The PDK used here is IHP SG13G2 with a modified .lib file: the timing, capacitance and power values were changed, while the .lef, .gds and wire RC files are unchanged. All results below are for the modified .lib, and differ from what the original PDK gives.

**config.mk**
```make
export PLATFORM = ihp-sg13g2
export DESIGN_NAME = stream_burst_reader
export DESIGN_NICKNAME = d
export VERILOG_FILES = /design/src/rtl/stream_burst_pkg.sv /design/src/rtl/stream_out_reg.sv /design/src/rtl/stream_burst_reader.sv
export SDC_FILE = /design/constraint.sdc
export NUM_CORES = 1
export LEC_CHECK = 0
export ABC_CLOCK_PERIOD_IN_PS = 2300
export BUFFER_PORTS_ARGS = -buffer_cell sg13g2_buf_4
export CAP_MARGIN = 20
export CORE_MARGIN = 20
export CORE_UTILIZATION = 44
export DETAILED_ROUTE_END_ITERATION = 12
export GPL_TIMING_DRIVEN = 0
export LIB_FILES = /design/modified/sg13g2_stdcell_typ_1p20V_25C.lib
export PLACE_DENSITY = 0.76
export SKIP_LAST_GASP = 1
export SLEW_MARGIN = 20
export SYNTH_ARGS = -nofsm -noshare
export SYNTH_HDL_FRONTEND = slang
export SYNTH_SLANG_ARGS = --single-unit
```
**constraint.sdc**
```tcl
create_clock -name ap_clk -period 2.3 [get_ports ap_clk]
set_input_delay 0.46 -clock ap_clk [delete_from_list [all_inputs] [get_ports ap_clk]]
set_output_delay 0.46 -clock ap_clk [all_outputs]
set_load 0.1 [all_outputs]
```
**src/rtl/stream_burst_pkg.sv**
```systemverilog
// Shared types and sizing helpers for the stream burst reader.
// Used by stream_burst_reader and stream_out_reg.
package stream_burst_pkg;

  // Reader states: waiting for a start condition, moving beats, draining the final beat.
  typedef enum logic [1:0] {
    IDLE      = 2'd0,
    BURST     = 2'd1,
    BURST_END = 2'd2
  } state_t;

  localparam int BURST_LEN_DEFAULT = 16;
  localparam int TIMEOUT_DEFAULT   = 1024;

  // Bits needed to hold values 0..max_value (at least one bit).
  function automatic int width_for(input int max_value);
    return (max_value < 1) ? 1 : $clog2(max_value + 1);
  endfunction

  // Widths for the default configuration; the top recomputes them from its own parameters.
  localparam int REM_W   = width_for(BURST_LEN_DEFAULT);
  localparam int TIMER_W = width_for(TIMEOUT_DEFAULT);

endpackage

```
**src/rtl/stream_out_reg.sv**
```systemverilog
// One-entry AXI-Stream output register (data, valid, last).
// can_load tells the producer a new beat may be written this cycle: the slot is
// empty or its current beat is being accepted, so a load replaces it without loss.
module stream_out_reg #(
  parameter int WIDTH = 256
) (
  input  logic             clk,
  input  logic             rst_n,
  input  logic             load,
  input  logic [WIDTH-1:0] load_data,
  input  logic             load_last,
  input  logic             ready,
  output logic             can_load,
  output logic [WIDTH-1:0] data,
  output logic             valid,
  output logic             last
);

  assign can_load = !valid || ready;

  // Hold the beat until accepted; a load in the acceptance cycle overwrites it.
  always_ff @(posedge clk or negedge rst_n) begin
    if (!rst_n) begin
      data  <= '0;
      valid <= 1'b0;
      last  <= 1'b0;
    end else if (load) begin
      data  <= load_data;
      valid <= 1'b1;
      last  <= load_last;
    end else if (valid && ready) begin
      valid <= 1'b0;
      last  <= 1'b0;
    end
  end

endmodule

```
**src/rtl/stream_burst_reader.sv**
```systemverilog
// Burst reader: drains an upstream FIFO stream in bursts of up to BURST_LEN beats.
// A burst starts when BURST_LEN words are buffered, on flush, or after an idle
// timeout with a partial fill. The last beat of each burst carries TLAST.
// Optional macro STREAM_BURST_READER_STATS_EN adds burst_cnt / partial_cnt outputs.
//
// Handshake: a beat moves on a channel in any cycle where TVALID && TREADY are both
// high at the rising edge. The output side holds TDATA/TLAST stable while TVALID is
// high and TREADY is low, and TVALID never depends combinationally on TREADY.
module stream_burst_reader
  import stream_burst_pkg::*;
#(
  parameter int WIDTH     = 256,
  parameter int COUNT_W   = 14,
  parameter int BURST_LEN = BURST_LEN_DEFAULT,
  parameter int TIMEOUT   = TIMEOUT_DEFAULT
) (
  input  logic               ap_clk,
  input  logic               ap_rst_n,
  input  logic [COUNT_W-1:0] fifo_count,
  input  logic               flush,
  input  logic [WIDTH-1:0]   in0_V_V_TDATA,
  input  logic               in0_V_V_TVALID,
  output logic               in0_V_V_TREADY,
  output logic [WIDTH-1:0]   out_V_V_TDATA,
  output logic               out_V_V_TVALID,
  input  logic               out_V_V_TREADY,
  output logic               out_V_V_TLAST,
`ifdef STREAM_BURST_READER_STATS_EN
  output logic [31:0]        burst_cnt,
  output logic [31:0]        partial_cnt,
`endif
  output state_t             dbg_state
);

  localparam int REM_BITS   = width_for(BURST_LEN);
  localparam int TIMER_BITS = width_for(TIMEOUT);

  localparam logic [COUNT_W-1:0]    BURST_LEN_CNT = COUNT_W'(BURST_LEN);
  localparam logic [REM_BITS-1:0]   BURST_LEN_REM = REM_BITS'(BURST_LEN);
  localparam logic [REM_BITS-1:0]   REM_ONE       = REM_BITS'(1);
  localparam logic [TIMER_BITS-1:0] TIMEOUT_VAL   = TIMER_BITS'(TIMEOUT);
  localparam logic [TIMER_BITS-1:0] TIMER_ONE     = TIMER_BITS'(1);
  localparam bit                    TIMEOUT_EN    = (TIMEOUT != 0);

  state_t                state_q, state_d;
  logic [TIMER_BITS-1:0] timer_q, timer_d;
  logic [REM_BITS-1:0]   remaining_q, remaining_d;

  logic count_full;
  logic count_zero;
  logic timer_hit;
  logic in_ready;
  logic load;
  logic load_last;
  logic can_load;
  logic burst_start;

  assign count_full = (fifo_count >= BURST_LEN_CNT);
  assign count_zero = (fifo_count == '0);
  assign timer_hit  = TIMEOUT_EN && (timer_q == TIMEOUT_VAL);

  assign in0_V_V_TREADY = in_ready;
  assign dbg_state      = state_q;

  // State, idle timer and beats-left counter.
  always_ff @(posedge ap_clk or negedge ap_rst_n) begin
    if (!ap_rst_n) begin
      state_q     <= IDLE;
      timer_q     <= '0;
      remaining_q <= '0;
    end else begin
      state_q     <= state_d;
      timer_q     <= timer_d;
      remaining_q <= remaining_d;
    end
  end

  // Next-state logic: burst start decision, beat transfer and end-of-burst drain.
  always_comb begin
    state_d     = state_q;
    timer_d     = timer_q;
    remaining_d = remaining_q;
    in_ready    = 1'b0;
    load        = 1'b0;
    load_last   = 1'b0;
    burst_start = 1'b0;
    case (state_q)
      IDLE: begin
        // The count cannot fall while idle (sole reader), so latching it is safe.
        if (count_full || (flush && !count_zero) || (timer_hit && !count_zero)) begin
          state_d     = BURST;
          timer_d     = '0;
          remaining_d = count_full ? BURST_LEN_REM : REM_BITS'(fifo_count);
          burst_start = 1'b1;
        end else if (count_zero) begin
          timer_d = '0;
        end else if (timer_q != TIMEOUT_VAL) begin
          timer_d = timer_q + TIMER_ONE;
        end
      end
      BURST: begin
        // Wait indefinitely for input; a burst is never aborted.
        in_ready = (remaining_q != '0) && can_load;
        if (in0_V_V_TVALID && in_ready) begin
          load        = 1'b1;
          remaining_d = remaining_q - REM_ONE;
          if (remaining_q == REM_ONE) begin
            load_last = 1'b1;
            state_d   = BURST_END;
          end
        end
      end
      BURST_END: begin
        if (out_V_V_TVALID && out_V_V_TREADY) begin
          state_d = IDLE;
        end
      end
      default: begin
        state_d = IDLE;
      end
    endcase
  end

  stream_out_reg #(
    .WIDTH (WIDTH)
  ) u_out_reg (
    .clk       (ap_clk),
    .rst_n     (ap_rst_n),
    .load      (load),
    .load_data (in0_V_V_TDATA),
    .load_last (load_last),
    .ready     (out_V_V_TREADY),
    .can_load  (can_load),
    .data      (out_V_V_TDATA),
    .valid     (out_V_V_TVALID),
    .last      (out_V_V_TLAST)
  );

`ifdef STREAM_BURST_READER_STATS_EN
  logic [REM_BITS-1:0] burst_len_q;
  logic                last_accept;

  assign last_accept = out_V_V_TVALID && out_V_V_TREADY && out_V_V_TLAST;

  // Remember the length of the current burst to classify it at its TLAST handshake.
  always_ff @(posedge ap_clk or negedge ap_rst_n) begin
    if (!ap_rst_n) begin
      burst_len_q <= '0;
    end else if (burst_start) begin
      burst_len_q <= remaining_d;
    end
  end

  // Completed-burst and short-burst counters, wrapping modulo 2**32.
  always_ff @(posedge ap_clk or negedge ap_rst_n) begin
    if (!ap_rst_n) begin
      burst_cnt   <= '0;
      partial_cnt <= '0;
    end else if (last_accept) begin
      burst_cnt <= burst_cnt + 32'd1;
      if (burst_len_q != BURST_LEN_REM) begin
        partial_cnt <= partial_cnt + 32'd1;
      end
    end
  end
`endif

endmodule

```
**ihp-sg13g2_excerpts/config.mk**
```make
# From ihp-sg13g2/config.mk (excerpt)
# The design's config.mk overrides what is set with ?=.
export DONT_USE_CELLS += \
sg13g2_lgcp_1 \
sg13g2_sighold \
sg13g2_slgcp_1 \
sg13g2_dfrbp_2
export CORE_MARGIN ?= 17.5
export PLACE_DENSITY ?= 0.65
export MIN_ROUTING_LAYER    ?= Metal2
export MAX_ROUTING_LAYER    ?= Metal5
```
**ihp-sg13g2_excerpts/tech.lef**
```lef
# From ihp-sg13g2/lef/sg13g2_tech.lef (excerpt)
LAYER Metal1
  TYPE ROUTING ;
  DIRECTION HORIZONTAL ;
  PITCH 0.42 ;
  WIDTH 0.16 ;
END Metal1
LAYER Metal2
  TYPE ROUTING ;
  DIRECTION VERTICAL ;
  PITCH 0.48 ;
  WIDTH 0.20 ;
END Metal2
LAYER Metal3
  TYPE ROUTING ;
  DIRECTION HORIZONTAL ;
  PITCH 0.42 ;
  WIDTH 0.20 ;
END Metal3
LAYER Metal4
  TYPE ROUTING ;
  DIRECTION VERTICAL ;
  PITCH 0.48 ;
  WIDTH 0.20 ;
END Metal4
LAYER Metal5
  TYPE ROUTING ;
  DIRECTION HORIZONTAL ;
  PITCH 0.42 ;
  WIDTH 0.20 ;
END Metal5
# From ihp-sg13g2/lef/sg13g2_stdcell.lef (excerpt)
SITE CoreSite
  CLASS CORE ;
  SIZE 0.48 BY 3.78 ;
END CoreSite
```
**ihp-sg13g2_excerpts/setRC.tcl**
```tcl
# From ihp-sg13g2/setRC.tcl (excerpt)
# Resistance in kohm and capacitance in pF, per um of wire. Final timing uses extracted values instead.
set_layer_rc -layer Metal2 -resistance 2.53519E-03 -capacitance 1.69121E-04
set_layer_rc -layer Metal3 -resistance 1.54329E-03 -capacitance 1.82832E-04
set_layer_rc -layer Metal4 -resistance 6.31424E-04 -capacitance 1.66454E-04
set_layer_rc -layer Metal5 -resistance 6.84051E-04 -capacitance 8.57431E-05
set_wire_rc -signal -resistance 2.07259E-03 -capacitance 1.73072E-04
set_wire_rc -clock -resistance 2.48603E-03 -capacitance 1.44812E-04
```
**ihp-sg13g2_excerpts/modified/cells.lib**
```liberty
/* modified .lib: these are not the original PDK's values */
/* Excerpt of the modified library that the flow read. Cells: for some kinds of gate, the type with
   the most instances after synthesis of the first run. It also covers part of the worst setup path
   after layout of the first run. Some of that path's arcs have their delay table, with only the
   index points near the path's slews and loads. Of an arc's conditions, only those that set its
   delay on the path are kept. The other tables are samples, cut to their first index points.
   Everything else is left out. */
/* /design/modified/sg13g2_stdcell_typ_1p20V_25C.lib (modified) */
library (sg13g2_stdcell_typ_1p20V_25C) {
  delay_model : table_lookup;
  capacitive_load_unit (1,pf);
  leakage_power_unit : "1pW";
  time_unit : "1ns";
  voltage_unit : "1V";
  nom_voltage : 1.2;
  power_lut_template (POWER_7x7ds1) {
    variable_1 : input_transition_time;
    variable_2 : total_output_net_capacitance;
  }
  lu_table_template (TIMING_DELAY_7x7ds1) {
    variable_1 : input_net_transition;
    variable_2 : total_output_net_capacitance;
  }
  power_lut_template (passive_POWER_7x1ds1) {
    variable_1 : input_transition_time;
  }
  cell (sg13g2_a21o_1) {
    area : 12.7008;
    cell_leakage_power : 66.4843;
    pin (X) {
      direction : "output";
      function : "((A1*A2)+B1)";
    }
    pin (A1) {
      direction : "input";
      capacitance : 0.00277193;
    }
    pin (A2) {
      direction : "input";
      capacitance : 0.00286349;
    }
    pin (B1) {
      direction : "input";
      capacitance : 0.00268426;
    }
  }
  cell (sg13g2_a21oi_2) {
    area : 14.5152;
    pin (Y) {
      direction : "output";
      function : "!((A1*A2)+B1)";
      timing () {
        related_pin : "B1";
        timing_sense : negative_unate;
        timing_type : combinational;
        when : "(A1 * !A2)";
        cell_rise (TIMING_DELAY_7x7ds1) {
          index_1 ("0.0186, 0.0966, 0.174");
          index_2 ("0.001, 0.0468, 0.078");
          values ( \
            "0.0566809, 0.249849, 0.377502", \
            "0.0931366, 0.299532, 0.427513", \
            "0.114448, 0.347332, 0.476801" \
          );
        }
      }
    }
    pin (A1) {
      direction : "input";
      capacitance : 0.0059293;
    }
    pin (A2) {
      direction : "input";
      capacitance : 0.00620189;
    }
    pin (B1) {
      direction : "input";
      capacitance : 0.00575291;
    }
  }
  cell (sg13g2_and2_1) {
    area : 9.072;
    cell_leakage_power : 82.566;
    pin (X) {
      direction : "output";
      function : "(A*B)";
      timing () {
        related_pin : "B";
        timing_sense : positive_unate;
        timing_type : combinational;
        cell_rise (TIMING_DELAY_7x7ds1) {
          index_1 ("0.0186, 0.0966");
          index_2 ("0.001, 0.0234");
          values ( \
            "0.136768, 0.269635", \
            "0.196439, 0.330829" \
          );
        }
      }
    }
    pin (A) {
      direction : "input";
      capacitance : 0.00256799;
    }
    pin (B) {
      direction : "input";
      capacitance : 0.00256148;
    }
  }
  cell (sg13g2_buf_8) {
    area : 23.5872;
    cell_leakage_power : 471.029;
    pin (X) {
      direction : "output";
      function : "A";
      timing () {
        related_pin : "A";
        timing_sense : positive_unate;
        timing_type : combinational;
        cell_rise (TIMING_DELAY_7x7ds1) {
          index_1 ("0.0966, 0.174, 0.3294");
          index_2 ("0.001, 0.1872");
          values ( \
            "0.148012, 0.264958", \
            "0.186876, 0.306924", \
            "0.243074, 0.370173" \
          );
        }
      }
      internal_power () {
        related_pin : "A";
        rise_power (POWER_7x7ds1) {
          index_1 ("0.0186, 0.0966");
          index_2 ("0.001, 0.1872");
          values ( \
            "0.0250961, 0.0279663", \
            "0.0246017, 0.0265878" \
          );
        }
      }
    }
    pin (A) {
      direction : "input";
      capacitance : 0.00848012;
    }
  }
  cell (sg13g2_dfrbpq_1) {
    area : 48.9888;
    cell_leakage_power : 224.627;
    pin (Q) {
      direction : "output";
      function : "IQ";
    }
    pin (CLK) {
      direction : "input";
      capacitance : 0.00301895;
      internal_power () {
        rise_power (passive_POWER_7x1ds1) {
          index_1 ("0.0186, 0.0966, 0.174");
          values ( \
            "0.0132562, 0.0127926, 0.0128243" \
          );
        }
      }
    }
    pin (D) {
      direction : "input";
      capacitance : 0.00154739;
    }
    pin (RESET_B) {
      direction : "input";
      capacitance : 0.00554446;
    }
    ff (IQ,IQN) {
      clear : "RESET_B'";
      clocked_on : "CLK";
      next_state : "D";
    }
  }
  cell (sg13g2_dfrbpq_2) {
    area : 50.8032;
    pin (Q) {
      direction : "output";
      function : "IQ";
      timing () {
        related_pin : "CLK";
        timing_sense : non_unate;
        timing_type : rising_edge;
        cell_fall (TIMING_DELAY_7x7ds1) {
          index_1 ("0.0186, 0.0966");
          index_2 ("0.001, 0.0468");
          values ( \
            "0.296897, 0.407921", \
            "0.363784, 0.47468" \
          );
        }
      }
    }
    pin (CLK) {
      direction : "input";
      capacitance : 0.00302918;
    }
    pin (D) {
      direction : "input";
      capacitance : 0.00155138;
    }
    pin (RESET_B) {
      direction : "input";
      capacitance : 0.00559248;
    }
    ff (IQ,IQN) {
      clear : "RESET_B'";
      clocked_on : "CLK";
      next_state : "D";
    }
  }
  cell (sg13g2_inv_1) {
    area : 5.4432;
    cell_leakage_power : 30.2415;
    pin (Y) {
      direction : "output";
      function : "!(A)";
      timing () {
        related_pin : "A";
        timing_sense : negative_unate;
        timing_type : combinational;
        cell_rise (TIMING_DELAY_7x7ds1) {
          index_1 ("0.0186, 0.0966, 0.174");
          index_2 ("0.001, 0.0234");
          values ( \
            "0.0320809, 0.132439", \
            "0.0621401, 0.198711", \
            "0.0771565, 0.251207" \
          );
        }
      }
    }
    pin (A) {
      direction : "input";
      capacitance : 0.00243733;
    }
  }
  cell (sg13g2_mux2_1) {
    area : 18.144;
    cell_leakage_power : 182.291;
    pin (X) {
      direction : "output";
      function : "(!S*A0)+(S*A1)";
      timing () {
        related_pin : "A0";
        timing_sense : positive_unate;
        timing_type : combinational;
        cell_rise (TIMING_DELAY_7x7ds1) {
          index_1 ("0.0186, 0.0966");
          index_2 ("0.001, 0.0234, 0.039");
          values ( \
            "0.0832059, 0.157582, 0.204333", \
            "0.120608, 0.195335, 0.242187" \
          );
        }
      }
      internal_power () {
        related_pin : "S";
        rise_power (POWER_7x7ds1) {
          index_1 ("0.0186, 0.0966, 0.174");
          index_2 ("0.001, 0.0234");
          values ( \
            "0.0084414, 0.00879535", \
            "0.00835645, 0.00869246", \
            "0.00832743, 0.0085976" \
          );
        }
      }
    }
    pin (A0) {
      direction : "input";
      capacitance : 0.00308641;
    }
    pin (A1) {
      direction : "input";
      capacitance : 0.00320192;
    }
    pin (S) {
      direction : "input";
      capacitance : 0.00560584;
    }
  }
  cell (sg13g2_nand2_1) {
    area : 7.2576;
    cell_leakage_power : 32.4982;
    pin (Y) {
      direction : "output";
      function : "!(A*B)";
    }
    pin (A) {
      direction : "input";
      capacitance : 0.0026262;
    }
    pin (B) {
      direction : "input";
      capacitance : 0.00271009;
    }
  }
  cell (sg13g2_nand2b_2) {
    area : 14.5152;
    pin (Y) {
      direction : "output";
      function : "!(!A_N*B)";
      timing () {
        related_pin : "A_N";
        timing_sense : positive_unate;
        timing_type : combinational;
        cell_fall (TIMING_DELAY_7x7ds1) {
          index_1 ("0.0186, 0.0966, 0.174");
          index_2 ("0.001, 0.0468");
          values ( \
            "0.140637, 0.314349", \
            "0.204386, 0.378474", \
            "0.24806, 0.42429" \
          );
        }
      }
    }
    pin (A_N) {
      direction : "input";
      capacitance : 0.00200171;
    }
    pin (B) {
      direction : "input";
      capacitance : 0.00511025;
    }
  }
  cell (sg13g2_nor4_1) {
    area : 10.8864;
    cell_leakage_power : 35.9142;
    pin (Y) {
      direction : "output";
      function : "!(A+B+C+D)";
      timing () {
        related_pin : "A";
        timing_sense : negative_unate;
        timing_type : combinational;
        cell_rise (TIMING_DELAY_7x7ds1) {
          index_1 ("0.0186, 0.0966");
          index_2 ("0.001, 0.0234, 0.039");
          values ( \
            "0.135568, 0.447644, 0.662185", \
            "0.165158, 0.478147, 0.693231" \
          );
        }
      }
    }
    pin (A) {
      direction : "input";
      capacitance : 0.00280754;
    }
    pin (B) {
      direction : "input";
      capacitance : 0.00282282;
    }
    pin (C) {
      direction : "input";
      capacitance : 0.00279399;
    }
    pin (D) {
      direction : "input";
      capacitance : 0.00266263;
    }
  }
  cell (sg13g2_o21ai_1) {
    area : 9.072;
    cell_leakage_power : 48.1232;
    pin (Y) {
      direction : "output";
      function : "!((A1+A2)*B1)";
      timing () {
        related_pin : "A1";
        timing_sense : negative_unate;
        timing_type : combinational;
        cell_rise (TIMING_DELAY_7x7ds1) {
          index_1 ("0.0186, 0.0966, 0.174");
          index_2 ("0.001, 0.0234");
          values ( \
            "0.0835519, 0.279534", \
            "0.119185, 0.32004", \
            "0.142355, 0.354706" \
          );
        }
      }
    }
    pin (A1) {
      direction : "input";
      capacitance : 0.00354013;
    }
    pin (A2) {
      direction : "input";
      capacitance : 0.00350763;
    }
    pin (B1) {
      direction : "input";
      capacitance : 0.00337011;
    }
  }
  cell (sg13g2_or4_1) {
    area : 14.5152;
    cell_leakage_power : 57.0901;
    pin (X) {
      direction : "output";
      function : "(A+B+C+D)";
      timing () {
        related_pin : "A";
        timing_sense : positive_unate;
        timing_type : combinational;
        cell_rise (TIMING_DELAY_7x7ds1) {
          index_1 ("0.0186, 0.0966, 0.174");
          index_2 ("0.001, 0.0234");
          values ( \
            "0.085113, 0.172861", \
            "0.139394, 0.226949", \
            "0.176903, 0.266014" \
          );
        }
      }
    }
    pin (A) {
      direction : "input";
      capacitance : 0.00219967;
    }
    pin (B) {
      direction : "input";
      capacitance : 0.00212258;
    }
    pin (C) {
      direction : "input";
      capacitance : 0.00209473;
    }
    pin (D) {
      direction : "input";
      capacitance : 0.00202495;
    }
  }
}
```
Results with the modified .lib:
Cells and area after synthesis of the first run, for the excerpt's cell types
{ "synth_cells_by_type": {"columns": ["lib_cell", "count", "total_area_um2"], "rows": [
  ["dfrbpq_1", 276, 13520.9],
  ["mux2_1", 258, 4681.2],
  ["buf_8", 26, 613.3],
  ["nand2_1", 17, 123.4],
  ["o21ai_1", 14, 127.0],
  ["nor4_1", 10, 108.9],
  ["a21o_1", 9, 114.3],
  ["and2_1", 9, 81.6],
  ["inv_1", 6, 32.7],
  ["or4_1", 3, 43.5],
  ["a21oi_2", 1, 14.5],
  ["types not in the excerpt (17)", 74, 780.0],
  ["total", 703, 20241.3]
]} }

Cell delays on the worst setup path of the routed design of the first run
With extracted wires. A load is pins plus wire; the timer also models wire resistance, so a delay can differ from the table's value at that load.
{ "layout_path_start": {"path_type": "register -> output", "launch_clock_arrival_ns": 0.5222} }
{ "layout_arcs": {"columns": ["lib_cell", "pins", "edges", "input_wire_delay_ns", "input_transition_ns", "load_pF", "arc_delay_ns", "out_arrival_ns"], "rows": [
  ["dfrbpq_2", "CLK->Q", "rise->fall", 0.0000, 0.0450, 0.0146, 0.3525, 0.8747],
  ["nand2b_2", "A_N->Y", "fall->fall", 0.0003, 0.0631, 0.0116, 0.2171, 1.0921],
  ["a21oi_2", "B1->Y", "fall->rise", 0.0002, 0.0916, 0.0261, 0.2032, 1.2955],
  ["buf_8", "A->X", "rise->rise", 0.0002, 0.1908, 0.0189, 0.2045, 1.5002],
  ["and2_1", "B->X", "rise->rise", 0.0003, 0.0489, 0.0091, 0.2082, 1.7088],
  ["buf_8", "A->X", "rise->rise", 0.0000, 0.0980, 0.1089, 0.2145, 1.9233]
]} }
{ "layout_capture": {"t_arrival_ns": 1.9265, "required_ns": 1.8400, "setup_slack_ns": -0.0865} }

Results with the modified .lib:
==> key figures, run 1 <==
Worst setup path
  • Crit-path max FO: 2
  • Reg-to-Reg End: u_out_reg.data[147]$_DFFE_PN0P_
  • Reg2reg start: u_out_reg.valid$_DFFE_PN0P_
  • Critical Path RT: 1840 ps
  • CP dominant cell by count: buf_8
  • Crit-path slowest cell: dfrbpq_2
  • Crit Path Class: flop to output port
  • Worst Path Arrival: 1930 ps
  • R2R depth: 10
  • Setup crit start kind: flop
  • Setup slack, reg-to-reg: -10 ps
  • Slowest stage delay, CP: 350 ps
  • WP buf/inv: 2
  • Worst Setup End Kind: output port
  • CP top delay family: simple AND/OR/NAND/NOR gates
  • Critical Path, Cell by Cell: nand2b_2, a21oi_2, buf_8, and2_1, buf_8

STA
  • F_max: 419 MHz
  • Max-fanout violation count: 0
  • Slew Limit Headroom: 0.812
  • RSZ-0062 raised after global routing: true
  • PnR worst setup slack: -86.5 ps
  • Least-Margin Pin Slew: 471 ps
  • Period utilization: 1.04
  • Post-route minimum period: 2390 ps
  • Max Transition Viols Final: 0
  • Final setup viols: 5
  • Setup Skew: 13.4 ps
  • Fin. Hold Viols: 0

Synthesis
  • Mapped Area: 20,200 um^2
  • Sequential share of the synthesized area: 0.668
  • Synth Instances: 703
  • Top-area cell type share of the netlist area: 0.668
  • Synth Register Bits: 276
  • Post-synth top area cell: dfrbpq_1
  • Unique masters post-synth: 28
  • Area contributors post-synth: dfrbpq_1 67%, mux2_1 23%, buf_8 3.0%
  • Synth Warn #: 1
  • Post-synth top cells: 276 x dfrbpq_1, 258 x mux2_1, 26 x buf_8
  • Ys flop type: dfrbpq_1
  • Most common cell in the netlist: dfrbpq_1
  • Net Count, Synth: 978
  • Syn Area/Cell: 28.8 um^2

Pwr
  • Internal: 13,700 uW
  • PwrDens: 652 nW/um^2
  • Clk pwr share: 0.160
  • Maximum vdd ir drop: 5.39 mV
  • Share of power burned in registers: 0.481
  • Sw power: 7520 uW
  • Comb power frac: 0.360
  • Switching share of power: 0.354
  • Static leakage: 0.743 uW
  • Total power: 21,300 uW

Place
  • Hpwl dp: 46.3 mm
  • DP Area: 29,000 um^2
  • Final GP Congestion: 0.632
  • DP Cell Count: 1,319
  • Port Buffers: 535

Die
  • Tap cell count: 0
  • Vert. Die Dim: 254 um
  • Cell row count: 56
  • Number of I/O pins: 536
  • Die X: 254 um
  • Starting Density: 0.447
  • Die ar.: 64,800 um^2
  • Core Region: 45,300 um^2

CTS
  • Worst skew pair latency: 540 ps
  • CTS tree: built
  • H-tree depth: 3
  • Clk pin slew, worst setup/hold paths: 40 ps
  • TritonCTS Buffers: 44
  • Sink Count: 276
  • Clock buffer depth: 3
  • Clock root cell: buf_8

Drt
  • TritonRoute pass-1 iters: 4
  • DR vias: 8,111
  • Residual DRC: 0
  • DR WL Metal4: 328 um
  • DR vias/cell: 5.81
  • Drt wl/cell: 41.4 um
  • DRT antenna net count: 0
  • Iter 0 DRT Violations: 316
  • Metal3 WL: 27.1 mm
  • Final WL: 57.8 mm
  • Detailed-routing wirelength on Metal2: 30.4 mm

Run status
  • Failing checks: setup timing
  • Status: finished with violations

GRT
  • Vias in the first global route: 9,055
  • GR Overflow Total: 0
  • Antenna violations before repair: 0
  • Largest net degree at the start of global routing: 9
  • All-Layer GR Usage: 0.115
  • First-pass GRT wire length: 81.3 mm

Final layout
  • Non-Filler Instances: 1,396
  • P&R area growth vs syn: 61.2%
  • Final Util: 0.720
  • Post-route cell area: 32,600 um^2
  • Layout cell share with drive strength beyond 1: 0.489
  • Ant. Diodes: 0
  • Nets: 1,667
  • Fillers: 1,747

Job
  • Max-cap check violation count: 0

Worst hold path
  • Worst min-delay path class: input pin to flop
  • Hold worst-path end: u_out_reg.data[90]$_DFFE_PN0P_
  • WHS Path Cells: 2
  • Min-delay src: in0_V_V_TDATA[90]
-- metal layers --
metal / share of wire / track usage / vias up
Metal5: 0 / 0 / -
Metal4: 0.0057 / 0 / 0
Metal3: 0.47 / 0.191 / 73
Metal2: 0.53 / 0.276 / 3922
Metal1: - / - / 4116
-- cell usage in the layout (no fill, tap or decap), types with 3 or more instances in the layout --
cell type and instances:
nand3_1 4, o21ai_1 14, nand2b_1 5, buf_8 38, or4_1 3, buf_2 5, dfrbpq_2 7, a21oi_1 5
dfrbpq_1 269, nand4_1 5, nor2_1 6, buf_4 537, nor2b_1 4, a22oi_1 5, and2_1 8, inv_1 6
and3_1 5, nand2_1 17, nor4_1 9, a21o_1 9, mux2_1 258, buf_16 86, and4_1 3, buf_1 71
nor3_1 3
-- worst reg2reg max path: cells and delay by family, from the launching register on --
family	cells	stage delay, ps
buffers and inverters	6	840
DFF	1	350
muxes	1	170
and+or+nand+nor	3	750
-- worst max path at each step --
| stage | slack (ps) | end | depth (start not counted) | from |
|---|---|---|---|---|
| 3_5_place_dp | -1880 | u_out_reg.data[147]$_DFFE_PN0P_ | 13 | out_V_V_TREADY |
| 2_1_floorplan | -200 | u_out_reg.data[141]$_DFFE_PN0P_ | 10 | dbg_state[0]$_DFFE_PN0P_ |
| 3_3_place_gp | -1870 | remaining_q[4]$_DFFE_PN0P_ | 1 | ap_rst_n |
| 6_report | -90 | in0_V_V_TREADY | 5 | dbg_state[1]$_DFFE_PN0P_ |
| 5_1_grt | -220 | in0_V_V_TREADY | 5 | dbg_state[1]$_DFFE_PN0P_ |
| 4_1_cts | -310 | in0_V_V_TREADY | 7 | dbg_state[0]$_DFFE_PN0P_ |
-- cell families after synthesis --
family / count (synthesis) / share of synthesized area
flip-flops: 276 / 0.668
multiplexers: 258 / 0.231
AND/OR/NAND/NOR: 82 / 0.0392
buffers and inverters: 51 / 0.0428
AO/OA/AOI/OAI: 36 / 0.0187
-- area by class of cell --
type                    instances  area [um^2]  area share
multi-input cells             376         5890       0.181
clock inverters                 1         10.9    0.000334
inverters                       6         32.7     0.00100
plain buffers                  39         1290      0.0397
clock buffers                  49         2030      0.0621
repair buffers                649         9830       0.301
flip-flops and latches        276        13500       0.415
-- registers in the layout (all words and copies together), names as in the netlist --
| signal | count |
|---|---|
| u_out_reg.last | 1 |
| timer_q | 11 |
| u_out_reg.data | 256 |
| remaining_q | 5 |
| dbg_state | 2 |
| u_out_reg.valid | 1 |
-- power groups by stage --
stage	Sequential [uW]	Combinational [uW]	Clock (uW)
2_1_floorplan	14400	1260	0
3_3_place_gp	10300	7210	0
3_5_place_dp	10300	7320	0
4_1_cts	10200	7610	3400
5_1_grt	10300	7860	3580
6_report	10200	7650	3390
-- stage by stage --
stage	setup slack, ps	hold slack [ps]	TNS [ps]
after global placement	-1870	490	-520160
final	-86.5	183	-102
after detailed placement	-1880	493	-202580
after floorplan	-205	514	-43430
after CTS	-307	145	-27440
after global routing	-223	117	-1010
-- what timing repair did --
| action | in CTS | in global routing |
|---|---|---|
| gates resized for setup | 127 | 29 |
| setup endpoints to repair | 250 | 259 |
| pin swaps | 2 | 9 |
| gates cloned | 0 | 0 |
| hold buffers | 0 | 0 |
| endpoints found under the hold margin | 0 | 0 |
| setup buffers | 22 | 12 |
No activity file was read; power rests on OpenSTA's default activity.
==> run 2: changes to the inputs <==
- ABC_AREA: not set -> 1
- CORE_ASPECT_RATIO: not set -> 0.9
Results with the modified .lib:
==> key figures, run 2 <==
Synthesis
  • Synth Register Bits: 276 (unchanged)
  • Synth Warn #: 1 (unchanged)
  • Syn Area/Cell: 28.4 um^2 (-1.3%)
  • Synth Instances: 707 (+0.57%)
  • Top-area cell type share of the netlist area: 0.673 (+0.00495)
  • Most common cell in the netlist: dfrbpq_1
  • Unique masters post-synth: 26 (-7.1%)
  • Post-synth top area cell: dfrbpq_1
  • Ys flop type: dfrbpq_1
  • Sequential share of the synthesized area: 0.673 (+0.00495)
  • Net Count, Synth: 982 (+0.41%)
  • Post-synth top cells: 276 x dfrbpq_1, 256 x mux2_1, 32 x nor2_1
  • Mapped Area: 20,100 um^2 (-0.74%)
  • Area contributors post-synth: dfrbpq_1 67%, mux2_1 23%, buf_8 3.2%

Die
  • Starting Density: 0.455 (+0.00838)
  • Tap cell count: 0 (unchanged)
  • Die X: 265 um (+4.2%)
  • Die ar.: 64,400 um^2 (-0.58%)
  • Core Region: 44,200 um^2 (-2.6%)
  • Number of I/O pins: 536 (unchanged)
  • Vert. Die Dim: 243 um (-4.6%)
  • Cell row count: 52 (-7.1%)

Final layout
  • Commonest non-fill, non-tap cell in the layout: buf_4
  • Nets: 1,641 (-1.6%)
  • Leading cell types in the layout, fill and taps excluded: 552 x buf_4, 273 x dfrbpq_1, 256 x mux2_1, 50 x buf_1, 48 x buf_8
  • Ant. Diodes: 0 (unchanged)
  • Non-Filler Instances: 1,370 (-1.9%)
  • Top flop regs: u_out_reg.data: 256 flops, timer_q: 11 flops, remaining_q: 5 flops
  • Layout cell share with drive strength beyond 1: 0.486 (-0.00241)
  • Flip-flop count of the largest register after layout: 256 (unchanged)
  • Final Util: 0.698 (-0.0217)
  • Reg with most FFs: u_out_reg.data
  • P&R area growth vs syn: 53.4%

CTS
  • CTS tree: built
  • Clock root cell: buf_8
  • Post-CTS Hold Fix Bufs: 0 (unchanged)
  • Sink Count: 276 (unchanged)
  • H-tree depth: 3 (unchanged)
  • TritonCTS Buffers: 44 (unchanged)
  • Clk pin slew, worst setup/hold paths: 40 ps (about the same)
  • Clock buffer depth: 3 (unchanged)
  • Worst skew pair latency: 530 ps (about the same)

Drt
  • Residual DRC: 0 (unchanged)
  • DRT antenna net count: 0 (unchanged)
  • Final WL: 54.8 mm (-5.1%)
  • DR vias: 7,836 (-3.4%)
  • DR vias/cell: 5.72 (-1.6%)
  • Iter 0 DRT Violations: 345 (+9.2%)
  • TritonRoute pass-1 iters: 5 (+1)
  • Drt wl/cell: 40.0 um (-3.3%)

STA
  • Period utilization: 0.939 (-0.0990)
  • Final setup viols: 0 (-5)
  • Least-Margin Pin Slew: 424 ps (-46.9 ps)
  • Setup_tns: 0 ps (+102 ps)
  • Slew Limit Headroom: 0.831 (+0.0187)
  • Fin. Hold Viols: 0 (unchanged)
  • F_max: 463 MHz (+11%)
  • Post-route minimum period: 2160 ps (-228 ps)
  • Worst hold slack: 184 ps (+0.460 ps)
  • Max-fanout violation count: 0 (unchanged)
  • Setup Skew: 13.3 ps (-0.0956 ps)
  • RSZ-0062 raised after global routing: false
  • Max Transition Viols Final: 0 (unchanged)

GRT
  • Antenna violations before repair: 0 (unchanged)
  • Vias in the first global route: 8,711 (-3.8%)
  • All-Layer GR Usage: 0.108 (-0.00634)
  • GR Overflow Total: 0 (unchanged)
  • Largest net degree at the start of global routing: 9 (unchanged)
  • First-pass GRT wire length: 76.1 mm (-6.4%)

Run status
  • Status: finished, final reports clean

Worst setup path
  • Setup crit start kind: input pin
  • CP dominant cell by count: buf_1
  • Worst Setup End Kind: async pin
  • Critical Path RT: 2410 ps (+570 ps)
  • Slowest stage delay, CP: 500 ps (+150 ps)
  • Crit-path slowest cell: buf_1
  • Worst Path Arrival: 2270 ps (+340 ps)
  • Crit Path Class: input pin to async pin
  • Critical Path, Cell by Cell: buf_4, buf_1, buf_1, buf_1, buf_1
  • Crit-path max FO: 8 (+6)

Job
  • Max-cap check violation count: 0 (unchanged)

Place
  • Hpwl dp: 45.9 mm (-0.89%)
  • DP Cell Count: 1,319 (unchanged)
  • Port Buffers: 535 (unchanged)
  • Final GP Congestion: 0.604 (-4.5%)

Pwr
  • Static leakage: 0.730 uW (-1.8%)
  • Maximum vdd ir drop: 15.7 mV (+190%)
  • Total power: 29,700 uW (+40%)
  • PwrDens: 965 nW/um^2 (+48%)

Worst hold path
  • Worst min-delay path class: input pin to flop
-- run 2: cell count changes after synthesis, moves of 6 or more --
cell,delta
nor2_1,+26
o21ai_1,-6
buf_1,-6
and2_1,-8
buf_4,-8
nor4_1,-8
inv_1,+23
nand2b_1,-7
nor3_1,+6
a21o_1,-9
-- run 2: critical path, delay by kind of cell --
kind                   cells  cell delay (ps)
buffers and inverters      5             1810
-- run 2: what timing repair did --
action	CTS	global route
setup buffers	1	0
setup endpoints to repair	208	210
resized for setup	54	20
endpoints found under the hold margin	0	0
pin swaps	1	0
-- run 2: report_power, final --
part | internal, uW | switching, uW
clock network | 1900 | 1470
registers | 11600 | 857
logic | 3770 | 10100
total | 17300 | 12500
-- run 2: cells by family after synthesis --
family          count (synthesis)  synth area share
flops                         276             0.673
mux                           256             0.231
simple gates                   83            0.0372
buf+inv                        62            0.0430
compound gates                 24            0.0114
xor+xnor                        6           0.00433
-- run 2: worst paths after layout --
check                                                 from                              end  slack (ps)  cells past startpoint
setup reg to reg                remaining_q[0]$_DFFE_PN0P_  u_out_reg.data[105]$_DFFE_PN0P_         160                     10
hold reg to reg            u_out_reg.data[191]$_DFFE_PN0P_  u_out_reg.data[191]$_DFFE_PN0P_         510                      1
min in group asynchronous                         ap_rst_n  u_out_reg.data[207]$_DFFE_PN0P_         900                      3
hold / removal                          in0_V_V_TDATA[234]  u_out_reg.data[234]$_DFFE_PN0P_         180                      2
setup / recovery                                  ap_rst_n   u_out_reg.data[87]$_DFFE_PN0P_         140                      5
max in group ap_clk               dbg_state[0]$_DFFE_PN0P_                   in0_V_V_TREADY         140                      6
-- run 2: layout make-up --
cell class                      instances  area (um^2)
Sequential cell                       276        13500
Fill cell                            1790        13300
Timing Repair Buffer                  613         8640
Multi-Input combinational cell        369         5730
Clock buffer                           49         2030
Buffer                                 32          729
Inverter                               30          165
Clock inverter                          1         10.9
-- run 2: metal layers --
| metal | part of all wire | wire, um | global-route usage | vias up |
|---|---|---|---|---|
| Metal1 | - | - | - | 4013 |
| Metal2 | 0.54 | 29800 | 0.270 | 3772 |
| Metal3 | 0.45 | 24600 | 0.173 | 51 |
| Metal4 | 0.0086 | 471 | 0.000135 | 0 |
| Metal5 | 0 | 0 | 0 | - |
-- run 2: per-stage QoR --
step,worst slack (ps),area [um^2]
final,141,30800
after global routing,17.8,30800
after CTS,44.4,30700
after detailed placement,-400,28400
after global placement,-1870,27900
after floorplan,68.8,20100
==> run 3: changes to the inputs <==
- ABC_AREA: 1 -> not set
Results with the modified .lib:
==> key figures, run 3 (synthesized netlist as in run 1, its figures left out) <==
Drt
  • DR vias: 8,133 (+3.8%)
  • TritonRoute pass-1 iters: 4 (-1)
  • Final WL: 55.8 mm (+1.7%)
  • Residual DRC: 0 (unchanged)
  • DRT antenna net count: 0 (unchanged)
  • Iter 0 DRT Violations: 497 (+44%)
  • DR vias/cell: 5.86 (+2.5%)
  • Drt wl/cell: 40.2 um (+0.47%)

Place
  • Hpwl dp: 45.9 mm (+0.15%)
  • Final GP Congestion: 0.636 (+5.3%)
  • Port Buffers: 535 (unchanged)
  • Worst slack, placed: -1780 ps (-1380 ps)

Final layout
  • Commonest non-fill, non-tap cell in the layout: buf_4
  • FF+latch area: 13,500 um^2 (about the same)
  • Nets: 1,658 (+1.0%)
  • P&R area growth vs syn: 56.9%
  • Top flop regs: u_out_reg.data: 256 flops, timer_q: 11 flops, remaining_q: 5 flops
  • Fillers: 1,794 (+0.22%)
  • Leading cell types in the layout, fill and taps excluded: 547 x buf_4, 269 x dfrbpq_1, 258 x mux2_1, 70 x buf_1, 63 x buf_16
  • Reg with most FFs: u_out_reg.data
  • Flip-flop count of the largest register after layout: 256 (unchanged)
  • Ant. Diodes: 0 (unchanged)
  • Layout cell share with drive strength beyond 1: 0.485 (-0.000911)
  • Multi-input gate area: 5880 um^2 (+2.7%)

CTS
  • Worst skew pair latency: 540 ps (about the same)
  • Clock root cell: buf_8
  • Sink Count: 276 (unchanged)
  • Clk pin slew, worst setup/hold paths: 50 ps (about the same)
  • Post-CTS Hold Fix Bufs: 0 (unchanged)
  • CTS tree: built
  • TritonCTS Buffers: 44 (unchanged)
  • Clock buffer depth: 3 (unchanged)
  • H-tree depth: 3 (unchanged)

Die
  • Vert. Die Dim: 243 um (+0.31%)
  • Tap cell count: 0 (unchanged)
  • Core Region: 45,200 um^2 (+2.4%)
  • Starting Density: 0.448 (-0.00719)
  • Number of I/O pins: 536 (unchanged)
  • Die ar.: 64,800 um^2 (+0.62%)
  • Cell row count: 53 (+1.9%)
  • Die X: 266 um (+0.31%)

Worst setup path
  • Worst Path Arrival: 1820 ps (-450 ps)
  • Crit-path max FO: 4 (-4)
  • Critical Path RT: 1840 ps (-570 ps)
  • Worst Setup End Kind: output port
  • Setup crit start kind: flop
  • Crit Path Class: flop to output port

STA
  • Final setup viols: 0 (unchanged)
  • Period utilization: 0.993 (+0.0544)
  • RSZ-0062 raised after global routing: true
  • Slew Limit Headroom: 0.830 (about the same)
  • Setup Skew: 21.5 ps (+8.20 ps)
  • Fin. Hold Viols: 0 (unchanged)
  • Max-fanout violation count: 0 (unchanged)
  • Post-route minimum period: 2280 ps (+125 ps)
  • Max Transition Viols Final: 0 (unchanged)
  • Least-Margin Pin Slew: 425 ps (+1.53 ps)
  • PnR worst setup slack: 16.0 ps (-125 ps)
  • F_max: 438 MHz (-5.5%)

GRT
  • All-Layer GR Usage: 0.109 (+0.000313)
  • Vias in the first global route: 8,953 (+2.8%)
  • GR Overflow Total: 0 (unchanged)
  • Largest net degree at the start of global routing: 9 (unchanged)
  • First-pass GRT wire length: 77.3 mm (+1.7%)
  • Antenna violations before repair: 0 (unchanged)

Pwr
  • Maximum vdd ir drop: 19.4 mV (+24%)
  • PwrDens: 661 nW/um^2 (-31%)
  • Static leakage: 0.752 uW (+3.0%)
  • Total power: 21,000 uW (-29%)

Run status
  • Status: finished, final reports clean

Worst hold path
  • Worst min-delay path class: input pin to flop

Job
  • Max-cap check violation count: 0 (unchanged)
## run 3: cell types whose count changed in the layout (fill, tap and decap cells not counted), moves of 7 or more
cell | before | now
inv_1 | 29 | 6
buf_1 | 50 | 70
a21o_1 | 0 | 9
and2_1 | 1 | 8
nor4_1 | 2 | 9
buf_16 | 41 | 63
buf_8 | 48 | 39
nor2_1 | 31 | 6
## run 3: metrics by stage
stage | util | TNS [ps] | instance area [um^2] | cells | hold slack, ps
after detailed placement | 0.641 | -211590 | 29000 | 1319 | 493
after floorplan | - | -43430 | 20600 | 703 | 514
final | 0.703 | 0 | 31800 | 1387 | 179
after CTS | 0.702 | -5420 | 31700 | 1381 | 157
after global placement | 0.628 | -502740 | 28400 | 1238 | 491
after global routing | 0.703 | -127 | 31800 | 1387 | 130
## run 3: cell type report
| class | count | share of cell area |
|---|---|---|
| sequential | 276 | 0.426 |
| timing repair buffer | 640 | 0.288 |
| multi-input combinational | 376 | 0.185 |
| clock buffer | 49 | 0.0638 |
| buffer | 39 | 0.0359 |
| inverter | 6 | 0.00103 |
| clock inverter | 1 | 0.000343 |
## run 3: final timing paths
path / from / to / slack (ps) / cells past startpoint
max: dbg_state[1]$_DFFE_PN0P_ / in0_V_V_TREADY / 20 / 5
min: in0_V_V_TDATA[181] / u_out_reg.data[181]$_DFFE_PN0P_ / 180 / 2
max reg2reg: timer_q[1]$_DFFE_PN0P_ / timer_q[10]$_DFFE_PN0P_ / 70 / 7
min reg2reg: u_out_reg.data[147]$_DFFE_PN0P_ / u_out_reg.data[147]$_DFFE_PN0P_ / 510 / 1
max in group asynchronous: ap_rst_n / u_out_reg.data[155]$_DFFE_PN0P_ / 140 / 6
min in group asynchronous: ap_rst_n / u_out_reg.data[68]$_DFFE_PN0P_ / 830 / 3
## run 3: worst max-delay path: stages (launching register included)
cell	delay [ps]
dfrbpq_2	360
nand2b_1	210
a21oi_2	130
buf_2	170
and2_1	200
buf_8	210
## run 3: what timing repair did
| item | 4_1_cts | 5_1_grt |
|---|---|---|
| pin swaps | 5 | 6 |
| gates resized for setup | 98 | 12 |
| endpoints found under the setup margin | 259 | 189 |
| hold endpoints to repair | 0 | 0 |
| setup buffers | 13 | 11 |
## run 3: routing by layer
| layer | wire length (um) | global-route usage | up-vias | share of wire |
|---|---|---|---|---|
| Metal2 | 28500 | 0.253 | 3919 | 0.51 |
| Metal4 | 443 | 0 | 0 | 0.0079 |
| Metal5 | 0 | 0 | - | 0 |
| Metal1 | - | - | 4111 | - |
| Metal3 | 26800 | 0.187 | 103 | 0.48 |
## run 3: power breakdown
part           internal [uW]  switching, uW
clock                   1900           1480
sequential              9690            508
combinational           2000           5420
